`config.mk`:
```
export PLATFORM = ihp-sg13g2
export DESIGN_NAME = cache_miss_arbiter_flat
export DESIGN_NICKNAME = d
export VERILOG_FILES = /design/src/rtl/cache_miss_arbiter_pkg.sv /design/src/rtl/cache_miss_arbiter_if.sv /design/src/rtl/cache_miss_arbiter_rr_pick2.sv /design/src/rtl/cache_miss_arbiter.sv /design/src/flat_wrapper.sv
export SDC_FILE = /design/constraint.sdc
export NUM_CORES = 1
export LEC_CHECK = 0
export BUFFER_PORTS_ARGS = -buffer_cell sg13g2_buf_2
export CORE_AREA = 20 20 141 114
export DETAILED_ROUTE_END_ITERATION = 10
export DIE_AREA = 0 0 161 134
export GPL_TIMING_DRIVEN = 0
export PLACE_DENSITY_LB_ADDON = 0.15
export SLEW_MARGIN = 0
export SYNTH_ARGS = -nofsm -noshare
export SYNTH_HDL_FRONTEND = slang
export SYNTH_SLANG_ARGS = --single-unit
```
`constraint.sdc`:
```
create_clock -name clk -period 1.43 [get_ports clk]
set_clock_uncertainty 0.2 [all_clocks]
set_input_delay 0.2145 -clock clk [delete_from_list [all_inputs] [get_ports clk]]
set_output_delay 0.2145 -clock clk [all_outputs]
set_load 0.03 [all_outputs]
```
`src/rtl/cache_miss_arbiter_pkg.sv`:
```
// Shared cache package for the miss arbiter slice.
// Holds the bus widths, the arbiter state encoding and the owner encoding
// so the interface, the picker and the arbiter all agree on them.
package cache_miss_arbiter_pkg;

  localparam int ADDR_W = 16;
  localparam int DATA_W = 16;

  typedef enum logic [2:0] {
    ST_IDLE,
    ST_WRITE,
    ST_LAUNCH,
    ST_FILL,
    ST_DONE
  } arb_state_t;

  // Owner bit: which cache the current fill belongs to.
  localparam logic OWNER_D = 1'b0;
  localparam logic OWNER_I = 1'b1;

endpackage

```
`src/rtl/cache_miss_arbiter_if.sv`:
```
// Bundle of every request, fill-FSM and memory-write signal around the
// miss arbiter.
//   slave  modport : the arbiter (takes requests and FSM status, drives
//                    launch, steered strobes, stalls and the write port)
//   master modport : the surrounding pipeline / fill FSM / memory side
interface cache_miss_arbiter_if;
  import cache_miss_arbiter_pkg::*;

  logic              i_miss;
  logic [ADDR_W-1:0] i_miss_addr;
  logic              d_miss;
  logic [ADDR_W-1:0] d_miss_addr;
  logic              d_wr_req;
  logic [ADDR_W-1:0] d_wr_addr;
  logic [DATA_W-1:0] d_wr_data;

  logic              fsm_busy;
  logic              fsm_wen_cache;
  logic              fsm_wen_tag;

  logic              miss_detected;
  logic [ADDR_W-1:0] miss_address;
  logic              i_wen_cache;
  logic              i_wen_tag;
  logic              d_wen_cache;
  logic              d_wen_tag;
  logic              i_stall;
  logic              d_stall;

  logic              mem_wr_en;
  logic [ADDR_W-1:0] mem_wr_addr;
  logic [DATA_W-1:0] mem_wr_data;
  logic              d_wr_ack;

  modport slave (
    input  i_miss, i_miss_addr, d_miss, d_miss_addr,
    input  d_wr_req, d_wr_addr, d_wr_data,
    input  fsm_busy, fsm_wen_cache, fsm_wen_tag,
    output miss_detected, miss_address,
    output i_wen_cache, i_wen_tag, d_wen_cache, d_wen_tag,
    output i_stall, d_stall,
    output mem_wr_en, mem_wr_addr, mem_wr_data, d_wr_ack
  );

  modport master (
    output i_miss, i_miss_addr, d_miss, d_miss_addr,
    output d_wr_req, d_wr_addr, d_wr_data,
    output fsm_busy, fsm_wen_cache, fsm_wen_tag,
    input  miss_detected, miss_address,
    input  i_wen_cache, i_wen_tag, d_wen_cache, d_wen_tag,
    input  i_stall, d_stall,
    input  mem_wr_en, mem_wr_addr, mem_wr_data, d_wr_ack
  );

endinterface

```
`src/rtl/cache_miss_arbiter_rr_pick2.sv`:
```
// Combinational two-way round-robin picker between the D and I miss requests.
//   req_d, req_i : pending miss requests
//   last         : owner of the most recently completed fill (0=D, 1=I)
//   grant        : at least one request is pending
//   owner        : chosen requester (0=D, 1=I); on a tie the one that did
//                  not go last wins
module rr_pick2
  import cache_miss_arbiter_pkg::*;
(
  input  logic req_d,
  input  logic req_i,
  input  logic last,
  output logic grant,
  output logic owner
);

  always_comb begin
    grant = req_d | req_i;
    if (req_d && req_i) begin
      owner = ~last;
    end else if (req_i) begin
      owner = OWNER_I;
    end else begin
      owner = OWNER_D;
    end
  end

endmodule

```
`src/rtl/cache_miss_arbiter.sv`:
```
// Arbitrates I-cache misses, D-cache misses and D-cache write-throughs onto
// a single fill FSM and memory write port.
//   clk, rst_n : clock and synchronous active-low reset
//   bus        : slave side of cache_miss_arbiter_if (requests, fill-FSM
//                status/strobes in; launch, steered strobes, stalls and the
//                memory write port out)
// A write-through always wins in IDLE; otherwise misses are picked round-robin.
// Every output is held at 0 while rst_n is low.
module cache_miss_arbiter
  import cache_miss_arbiter_pkg::*;
(
  input  logic                 clk,
  input  logic                 rst_n,
  cache_miss_arbiter_if.slave  bus
);

  arb_state_t        state, state_next;
  logic              owner, owner_next;
  logic              last_owner, last_owner_next;
  logic [ADDR_W-1:0] miss_addr_q, miss_addr_next;
  logic [ADDR_W-1:0] wr_addr_q, wr_addr_next;
  logic [DATA_W-1:0] wr_data_q, wr_data_next;
  logic              pick_grant, pick_owner;
  logic              steer, done_i, done_d;

  rr_pick2 u_pick (
    .req_d (bus.d_miss),
    .req_i (bus.i_miss),
    .last  (last_owner),
    .grant (pick_grant),
    .owner (pick_owner)
  );

  // last_owner resets to I so that the very first tie goes to D.
  always_ff @(posedge clk) begin
    if (!rst_n) begin
      state       <= ST_IDLE;
      owner       <= OWNER_D;
      last_owner  <= OWNER_I;
      miss_addr_q <= '0;
      wr_addr_q   <= '0;
      wr_data_q   <= '0;
    end else begin
      state       <= state_next;
      owner       <= owner_next;
      last_owner  <= last_owner_next;
      miss_addr_q <= miss_addr_next;
      wr_addr_q   <= wr_addr_next;
      wr_data_q   <= wr_data_next;
    end
  end

  always_comb begin
    state_next      = state;
    owner_next      = owner;
    last_owner_next = last_owner;
    miss_addr_next  = miss_addr_q;
    wr_addr_next    = wr_addr_q;
    wr_data_next    = wr_data_q;

    bus.miss_detected = 1'b0;
    bus.miss_address  = '0;
    bus.mem_wr_en     = 1'b0;
    bus.mem_wr_addr   = '0;
    bus.mem_wr_data   = '0;
    bus.d_wr_ack      = 1'b0;

    unique case (state)
      // Requests are only sampled here; anything that changes in the other
      // states is ignored until we come back.
      ST_IDLE: begin
        if (bus.d_wr_req) begin
          state_next   = ST_WRITE;
          wr_addr_next = bus.d_wr_addr;
          wr_data_next = bus.d_wr_data;
        end else if (pick_grant) begin
          state_next     = ST_LAUNCH;
          owner_next     = pick_owner;
          miss_addr_next = (pick_owner == OWNER_I) ? bus.i_miss_addr : bus.d_miss_addr;
        end
      end
      ST_WRITE: begin
        bus.mem_wr_en   = 1'b1;
        bus.mem_wr_addr = wr_addr_q;
        bus.mem_wr_data = wr_data_q;
        bus.d_wr_ack    = 1'b1;
        state_next      = ST_IDLE;
      end
      ST_LAUNCH: begin
        bus.miss_detected = 1'b1;
        bus.miss_address  = miss_addr_q;
        state_next        = ST_FILL;
      end
      ST_FILL: begin
        bus.miss_address = miss_addr_q;
        if (!bus.fsm_busy) begin
          state_next      = ST_DONE;
          last_owner_next = owner;
        end
      end
      ST_DONE: begin
        bus.miss_address = miss_addr_q;
        state_next       = ST_IDLE;
      end
      default: begin
        state_next = ST_IDLE;
      end
    endcase

    // Fill strobes only reach the owning cache while a fill is in flight.
    steer  = (state == ST_LAUNCH) || (state == ST_FILL);
    done_i = (state == ST_DONE) && (owner == OWNER_I);
    done_d = (state == ST_DONE) && (owner == OWNER_D);

    bus.i_wen_cache = steer && (owner == OWNER_I) && bus.fsm_wen_cache;
    bus.i_wen_tag   = steer && (owner == OWNER_I) && bus.fsm_wen_tag;
    bus.d_wen_cache = steer && (owner == OWNER_D) && bus.fsm_wen_cache;
    bus.d_wen_tag   = steer && (owner == OWNER_D) && bus.fsm_wen_tag;

    // DONE releases the owner for one cycle so it can re-probe and hit.
    bus.i_stall = bus.i_miss && !done_i;
    bus.d_stall = (bus.d_miss && !done_d) || (bus.d_wr_req && (state != ST_WRITE));

    if (!rst_n) begin
      bus.miss_detected = 1'b0;
      bus.miss_address  = '0;
      bus.i_wen_cache   = 1'b0;
      bus.i_wen_tag     = 1'b0;
      bus.d_wen_cache   = 1'b0;
      bus.d_wen_tag     = 1'b0;
      bus.i_stall       = 1'b0;
      bus.d_stall       = 1'b0;
      bus.mem_wr_en     = 1'b0;
      bus.mem_wr_addr   = '0;
      bus.mem_wr_data   = '0;
      bus.d_wr_ack      = 1'b0;
    end
  end

endmodule

```
`src/flat_wrapper.sv`:
```
// flat-port wrapper written by rule: the top's interface ports become plain ports
module cache_miss_arbiter_flat import cache_miss_arbiter_pkg::*;
  (clk, rst_n, bus_i_miss, bus_i_miss_addr, bus_d_miss, bus_d_miss_addr, bus_d_wr_req, bus_d_wr_addr, bus_d_wr_data, bus_fsm_busy, bus_fsm_wen_cache, bus_fsm_wen_tag, bus_miss_detected, bus_miss_address, bus_i_wen_cache, bus_i_wen_tag, bus_d_wen_cache, bus_d_wen_tag, bus_i_stall, bus_d_stall, bus_mem_wr_en, bus_mem_wr_addr, bus_mem_wr_data, bus_d_wr_ack);
  cache_miss_arbiter_if bus_i ();
  input  logic clk;
  input  logic rst_n;
  input wire logic [$bits(bus_i.i_miss)-1:0] bus_i_miss;
  input wire logic [$bits(bus_i.i_miss_addr)-1:0] bus_i_miss_addr;
  input wire logic [$bits(bus_i.d_miss)-1:0] bus_d_miss;
  input wire logic [$bits(bus_i.d_miss_addr)-1:0] bus_d_miss_addr;
  input wire logic [$bits(bus_i.d_wr_req)-1:0] bus_d_wr_req;
  input wire logic [$bits(bus_i.d_wr_addr)-1:0] bus_d_wr_addr;
  input wire logic [$bits(bus_i.d_wr_data)-1:0] bus_d_wr_data;
  input wire logic [$bits(bus_i.fsm_busy)-1:0] bus_fsm_busy;
  input wire logic [$bits(bus_i.fsm_wen_cache)-1:0] bus_fsm_wen_cache;
  input wire logic [$bits(bus_i.fsm_wen_tag)-1:0] bus_fsm_wen_tag;
  output wire logic [$bits(bus_i.miss_detected)-1:0] bus_miss_detected;
  output wire logic [$bits(bus_i.miss_address)-1:0] bus_miss_address;
  output wire logic [$bits(bus_i.i_wen_cache)-1:0] bus_i_wen_cache;
  output wire logic [$bits(bus_i.i_wen_tag)-1:0] bus_i_wen_tag;
  output wire logic [$bits(bus_i.d_wen_cache)-1:0] bus_d_wen_cache;
  output wire logic [$bits(bus_i.d_wen_tag)-1:0] bus_d_wen_tag;
  output wire logic [$bits(bus_i.i_stall)-1:0] bus_i_stall;
  output wire logic [$bits(bus_i.d_stall)-1:0] bus_d_stall;
  output wire logic [$bits(bus_i.mem_wr_en)-1:0] bus_mem_wr_en;
  output wire logic [$bits(bus_i.mem_wr_addr)-1:0] bus_mem_wr_addr;
  output wire logic [$bits(bus_i.mem_wr_data)-1:0] bus_mem_wr_data;
  output wire logic [$bits(bus_i.d_wr_ack)-1:0] bus_d_wr_ack;
  assign bus_i.i_miss = bus_i_miss;
  assign bus_i.i_miss_addr = bus_i_miss_addr;
  assign bus_i.d_miss = bus_d_miss;
  assign bus_i.d_miss_addr = bus_d_miss_addr;
  assign bus_i.d_wr_req = bus_d_wr_req;
  assign bus_i.d_wr_addr = bus_d_wr_addr;
  assign bus_i.d_wr_data = bus_d_wr_data;
  assign bus_i.fsm_busy = bus_fsm_busy;
  assign bus_i.fsm_wen_cache = bus_fsm_wen_cache;
  assign bus_i.fsm_wen_tag = bus_fsm_wen_tag;
  assign bus_miss_detected = bus_i.miss_detected;
  assign bus_miss_address = bus_i.miss_address;
  assign bus_i_wen_cache = bus_i.i_wen_cache;
  assign bus_i_wen_tag = bus_i.i_wen_tag;
  assign bus_d_wen_cache = bus_i.d_wen_cache;
  assign bus_d_wen_tag = bus_i.d_wen_tag;
  assign bus_i_stall = bus_i.i_stall;
  assign bus_d_stall = bus_i.d_stall;
  assign bus_mem_wr_en = bus_i.mem_wr_en;
  assign bus_mem_wr_addr = bus_i.mem_wr_addr;
  assign bus_mem_wr_data = bus_i.mem_wr_data;
  assign bus_d_wr_ack = bus_i.d_wr_ack;
  cache_miss_arbiter u_core (.clk(clk), .rst_n(rst_n), .bus(bus_i));
endmodule
```
---- Yosys cells after proc, flatten, opt, wreduce, memory -nomap -nowiden ----
Cells that the tools add are included.
storage, ports and cells
  register bits ........................... 53
  bits in latches ......................... 0
  bits in writable memories ............... 0
  ROM bits ................................ 0
  bits of input ports ..................... 72
  output and inout port bits .............. 57
  memories kept ........................... 0
cells by class
  add/sub/neg operators ................... 0
  multiply operators ...................... 0
  div/mod/pow operators ................... 0
  $lt $le $gt $ge ......................... 0
  equality and inequality tests ........... 7
  shift operators ......................... 0
  muxes and demuxes ....................... 23
  bitwise operators ....................... 5
  reductions and logical operators ........ 22
operators by type and width
  cell                                                    count
  two-way mux 16 bit                                      7
  logical AND 1 bit                                       12
  two-way mux 1 bit                                       12
  two-way mux 3 bit                                       3
  case mux 3 bit (3 select lines)                         1
  == test 3 x 2 -> 1 bit (second input constant)          2
  AND reduction 2 bit                                     3
  inverter 1 bit                                          4
  == test 3 x 1 -> 1 bit (second input constant)          1
  == test 3 bit (second input constant)                   1
  zero test 3 bit                                         1
  inequality test 3 x 1 -> 1 bit (second input constant)  1
  inequality test 3 x 2 -> 1 bit (second input constant)  1
  AND reduction 3 bit                                     1
  OR reduction 3 bit                                      1
  zero test 1 bit                                         2
  logical OR 1 bit                                        2
  inequality test 2 bit (second input constant)           1
  bitwise OR 1 bit                                        1

---- Depth between registers and ports, before layout ----
  depth after elaboration ................. 6
  mapped depth ............................ 7

---- Cells and area by module ----
Synthesis repeated with hierarchy kept, for this count alone.
second synthesis, totals
  cells, all modules ...................... 330
  area total of the unflattened synthesis .. 5,145.6 µm²
modules (own cells, without submodules)
  module              times used  cells an instance  area an instance (µm²)
  cache_miss_arbiter  1           327                5,122.0
  rr_pick2            1           3                  23.6

---- Worst setup path before layout ----
Ideal clock, no wire load.
  path type ............................... register -> output
  start point ............................. register u_core.state[2]
  end point ............................... output bus_mem_wr_data[10]
  data arrival time ....................... 931 ps
  data required time ...................... 1,016 ps
  setup slack ............................. 85 ps
  cell stages (with the launch flop) ...... 5
  cells stage by stage .................... dfrbpq_1 > nand2b_1 > nor3_2 > buf_1 > and2_1
between the ends
  word-level cells in the longest chain between the ends .. 3
RTL lines
  item                    RTL line                   RTL
  from (decl)             cache_miss_arbiter.sv:17   arb_state_t state, state_next;
  from (signal assigned)  cache_miss_arbiter.sv:44   state <= state_next;
  == test 3 x 1 -> 1 bit  cache_miss_arbiter.sv:68   unique case (state)
  two-way mux 16 bit      cache_miss_arbiter.sv:68
  two-way mux 16 bit      cache_miss_arbiter.sv:124  if (!rst_n) begin
  to (decl)               flat_wrapper.sv:27         output wire logic [$bits(bus_i.mem_wr_data)-1:0] bus_mem_wr_data;
Every way passes these cells.

---- Final worst setup path ----
  start point ............................. register u_core.state[1]
  end point ............................... output bus_mem_wr_addr[8]
between the ends
  word-level cells in the longest chain between the ends .. 3
RTL lines
  item                    RTL line                   RTL
  == test 3 x 1 -> 1 bit  cache_miss_arbiter.sv:68
  two-way mux 16 bit      cache_miss_arbiter.sv:68
  two-way mux 16 bit      cache_miss_arbiter.sv:124
  to (decl)               flat_wrapper.sv:26         output wire logic [$bits(bus_i.mem_wr_addr)-1:0] bus_mem_wr_addr;
Every way passes these cells.

==> results by group <==
Status
  – Status: finished, violations left
  – Failing checks: setup timing

Worst setup path
  – Critical path fanouts, max: 8
  – CP Class: reg -> out
  – WP data arrival: 1.22 ns
  – Worst setup EP type: output port
  – Worst reg2reg path depth: 11
  – Critical Path RT: 1.02 ns
  – Startpoint types: flip-flop

STA
  – Endpoints failing setup: 101
  – Crit path time final: 1.632 ns
  – Worst slew pin tran: 0.2583 ns
  – Slew margin rel.: 89.70%
  – Peak Freq: 612.7 MHz
  – Final Hold Viols: 0
  – Pins Over Slew Limit: 0
  – Max-fanout violation count: 0
  – Unrepaired setup endpoints after global routing: yes
  – Tcrit/Tclk final: 114.1%
  – Final worst slack: -0.2022 ns

Route
  – Via count: 3070
  – Routed vias/inst: 5.405
  – DR DRC count: 0
  – Metal4 WL post-DR: 352 um
  – Wl on Metal2: 9.034 mm
  – 1st-iter DRT viols: 182
  – Post-route ant nets: 0
  – Drt pass-1 iters: 4
  – Routed WL: 16.55 mm
  – Wire length per cell: 29.14 um
  – Metal3 wire length: 7.166 mm

Finish
  – Filler cells: 353
  – Fraction of layout cells with a size suffix above 1: 41.02%
  – Area growth from synthesis to final layout: 70.22%
  – Non-Filler Instances: 568
  – Diodes inserted: 0
  – Final Util: 84.91%
  – Final net count: 639
  – Finished layout cell area: 9281 um^2

Hold path
  – Min-delay worst type: in -> reg
  – Hold Path Cell Cnt: 3

Clock tree
  – Number of buffers on the longest clock path: 2
  – Root Driver: buf_4
  – Clock slew at reported path FFs: 0.05 ns
  – CTS H-Tree Depth: 3
  – Clock latency on the worst-skew pair: 0.24 ns
  – Number of buffers created by CTS: 9
  – CTS tree: done
  – Clock sink count: 53

Global route
  – Vias in the first global route: 3168
  – Initial antenna violation count: 0
  – GRT overflow: 0
  – Largest net degree at the start of global routing: 9
  – First-pass GRT wire length: 22.82 mm
  – Gr usage total: 9.479%

Floorplanning
  – I/O pin count: 129
  – Tap Count: 0
  – Row count: 24
  – Height of the die: 134 um
  – DIE WIDTH: 161 um
  – Core area: 10930 um^2
  – Starting density of the core: 49.88%
  – Die footprint: 21570 um^2

Place
  – Port buffer count: 126
  – Post-DP Area: 7147 um^2
  – Hpwl dp: 11.17 mm
  – Placed insts: 516
  – GPL Wtd Cong: 0.5538

Power
  – P per Cell Area: 392.4 nW/um^2
  – Peak VDD IR: 0.009236 V
  – P_leak: 0.2188 uW

Synthesis
  – Synthesized area per cell: 17.36 um^2
  – Post-synth top cells: 82 x and2_1, 53 x dfrbpq_1, 34 x nand3b_1, 32 x mux2_1
  – Synth top area share: 47.62%
  – Mapped Area: 5452 um^2
  – Synth area leaders: dfrbpq_1 48%, and2_1 14%, mux2_1 11%, nand3b_1 7.9%, nor3_2 3.6%
  – Seq/Total Area, Yosys: 47.62%
  – Synth Flop Type: dfrbpq_1
  – Largest area contributor in the netlist: dfrbpq_1
  – Cells after Synth: 314
  – Synth unique cells: 24
  – Synthesis-stage register bit count: 53
  – Dominant cell by count in the synthesized netlist: and2_1
  – Synth warn: 1

Flow run
  – Max-Cap Viols: 0
-- metal layers --
layer / up-vias / track usage [%] / share of wire (%)
Metal5: - / 0.06531 / 0
Metal2: 1452 / 24.12 / 55
Metal4: 0 / 0.08623 / 2.1
Metal1: 1548 / - / -
Metal3: 70 / 14.85 / 43
-- worst max-delay path, stage by stage, from the launching register on --
cell,delay [ns]
dfrbpq_2,0.20
buf_8,0.08
buf_2,0.09
nor3_2,0.13
buf_8,0.13
buf_16,0.07
buf_16,0.06
and2_1,0.11
buf_8,0.09
-- cell usage in the layout (no fill, tap or decap), types with 2 or more instances in the layout --
| master | synthesis | layout |
|---|---|---|
| buf_2 | 4 | 87 |
| dfrbpq_1 | 53 | 50 |
| and2_2 | 0 | 6 |
| buf_1 | 15 | 40 |
| buf_4 | 4 | 18 |
| nor3_1 | 12 | 2 |
| mux2_1 | 32 | 32 |
| inv_1 | 6 | 9 |
| nor3_2 | 12 | 22 |
| a21oi_2 | 1 | 2 |
| nand3b_1 | 34 | 34 |
| buf_8 | 2 | 63 |
| nor2_2 | 0 | 14 |
| a21oi_1 | 18 | 17 |
| nand2b_1 | 8 | 7 |
| o21ai_1 | 4 | 4 |
| buf_16 | 0 | 15 |
| tiehi | 1 | 53 |
| nand3_1 | 2 | 2 |
| dfrbpq_2 | 0 | 3 |
| and2_1 | 82 | 76 |
| nor2_1 | 18 | 4 |
-- flip-flops by register name, indices dropped and copies added, names as in the netlist --
name / count
u_core.last_owner: 1
u_core.wr_addr_q: 16
u_core.state: 3
u_core.wr_data_q: 16
u_core.owner: 1
u_core.miss_addr_q: 16
-- cell families after synthesis --
| kind of cell | after synthesis | share of synthesized area [%] |
|---|---|---|
| buffers and inverters | 31 | 5.191 |
| flip-flops | 53 | 47.62 |
| AO/OA/AOI/OAI | 24 | 4.193 |
| other | 1 | 0.1331 |
| multiplexers | 32 | 10.65 |
| AND/OR/NAND/NOR | 173 | 32.21 |
-- metrics by stage --
stage               setup TNS (ns)  hold WS (ns)  setup WS, ns  power, uW
floorplan                        0       0.08395       0.08466       2566
global placement            -2.283       0.09501      -0.09124       2711
detailed placement          -19.16       0.09689       -0.4296       2753
CTS                         -10.07      0.001405       -0.2036       3457
global route                -19.04       0.01464       -0.2588       3751
finish                      -11.81       0.03217       -0.2022       3642
-- area by class of cell --
class                      count  area (um^2)  area share (%)
multi-input combinational    229         2722           29.33
clock inverter                 3        16.33          0.1760
sequential                    53         2602           28.04
inverter                       6        32.66          0.3519
clock buffer                   9        130.6           1.408
timing repair buffer         192         2963           31.93
buffer                        23        430.0           4.633
tie                           53        384.7           4.145
-- worst paths after layout --
| kind | startpoint | to | slack [ns] |
|---|---|---|---|
| setup / recovery | u_core.state[1] | bus_mem_wr_addr[8] | -0.20 |
| hold / removal | rst_n | u_core.wr_data_q[15] | 0.03 |
| setup reg to reg | u_core.state[2] | u_core.miss_addr_q[11] | -0.17 |
| hold reg to reg | u_core.miss_addr_q[15] | u_core.miss_addr_q[15] | 0.12 |
-- repair_timing --
| action | 4_1_cts | 5_1_grt |
|---|---|---|
| endpoints found under the setup margin | 96 | 101 |
| pin swaps | 13 | 11 |
| setup buffers | 33 | 19 |
| hold buffers | 1 | 0 |
| gates resized for setup | 167 | 73 |
| endpoints found under the hold margin | 1 | 0 |
-- power by group --
part | internal (uW) | switching [uW]
Combinational | 528 | 352
Sequential | 2150 | 48.1
Clock | 239 | 326
Total | 2920 | 726
No activity file was read; power rests on OpenSTA's default activity.
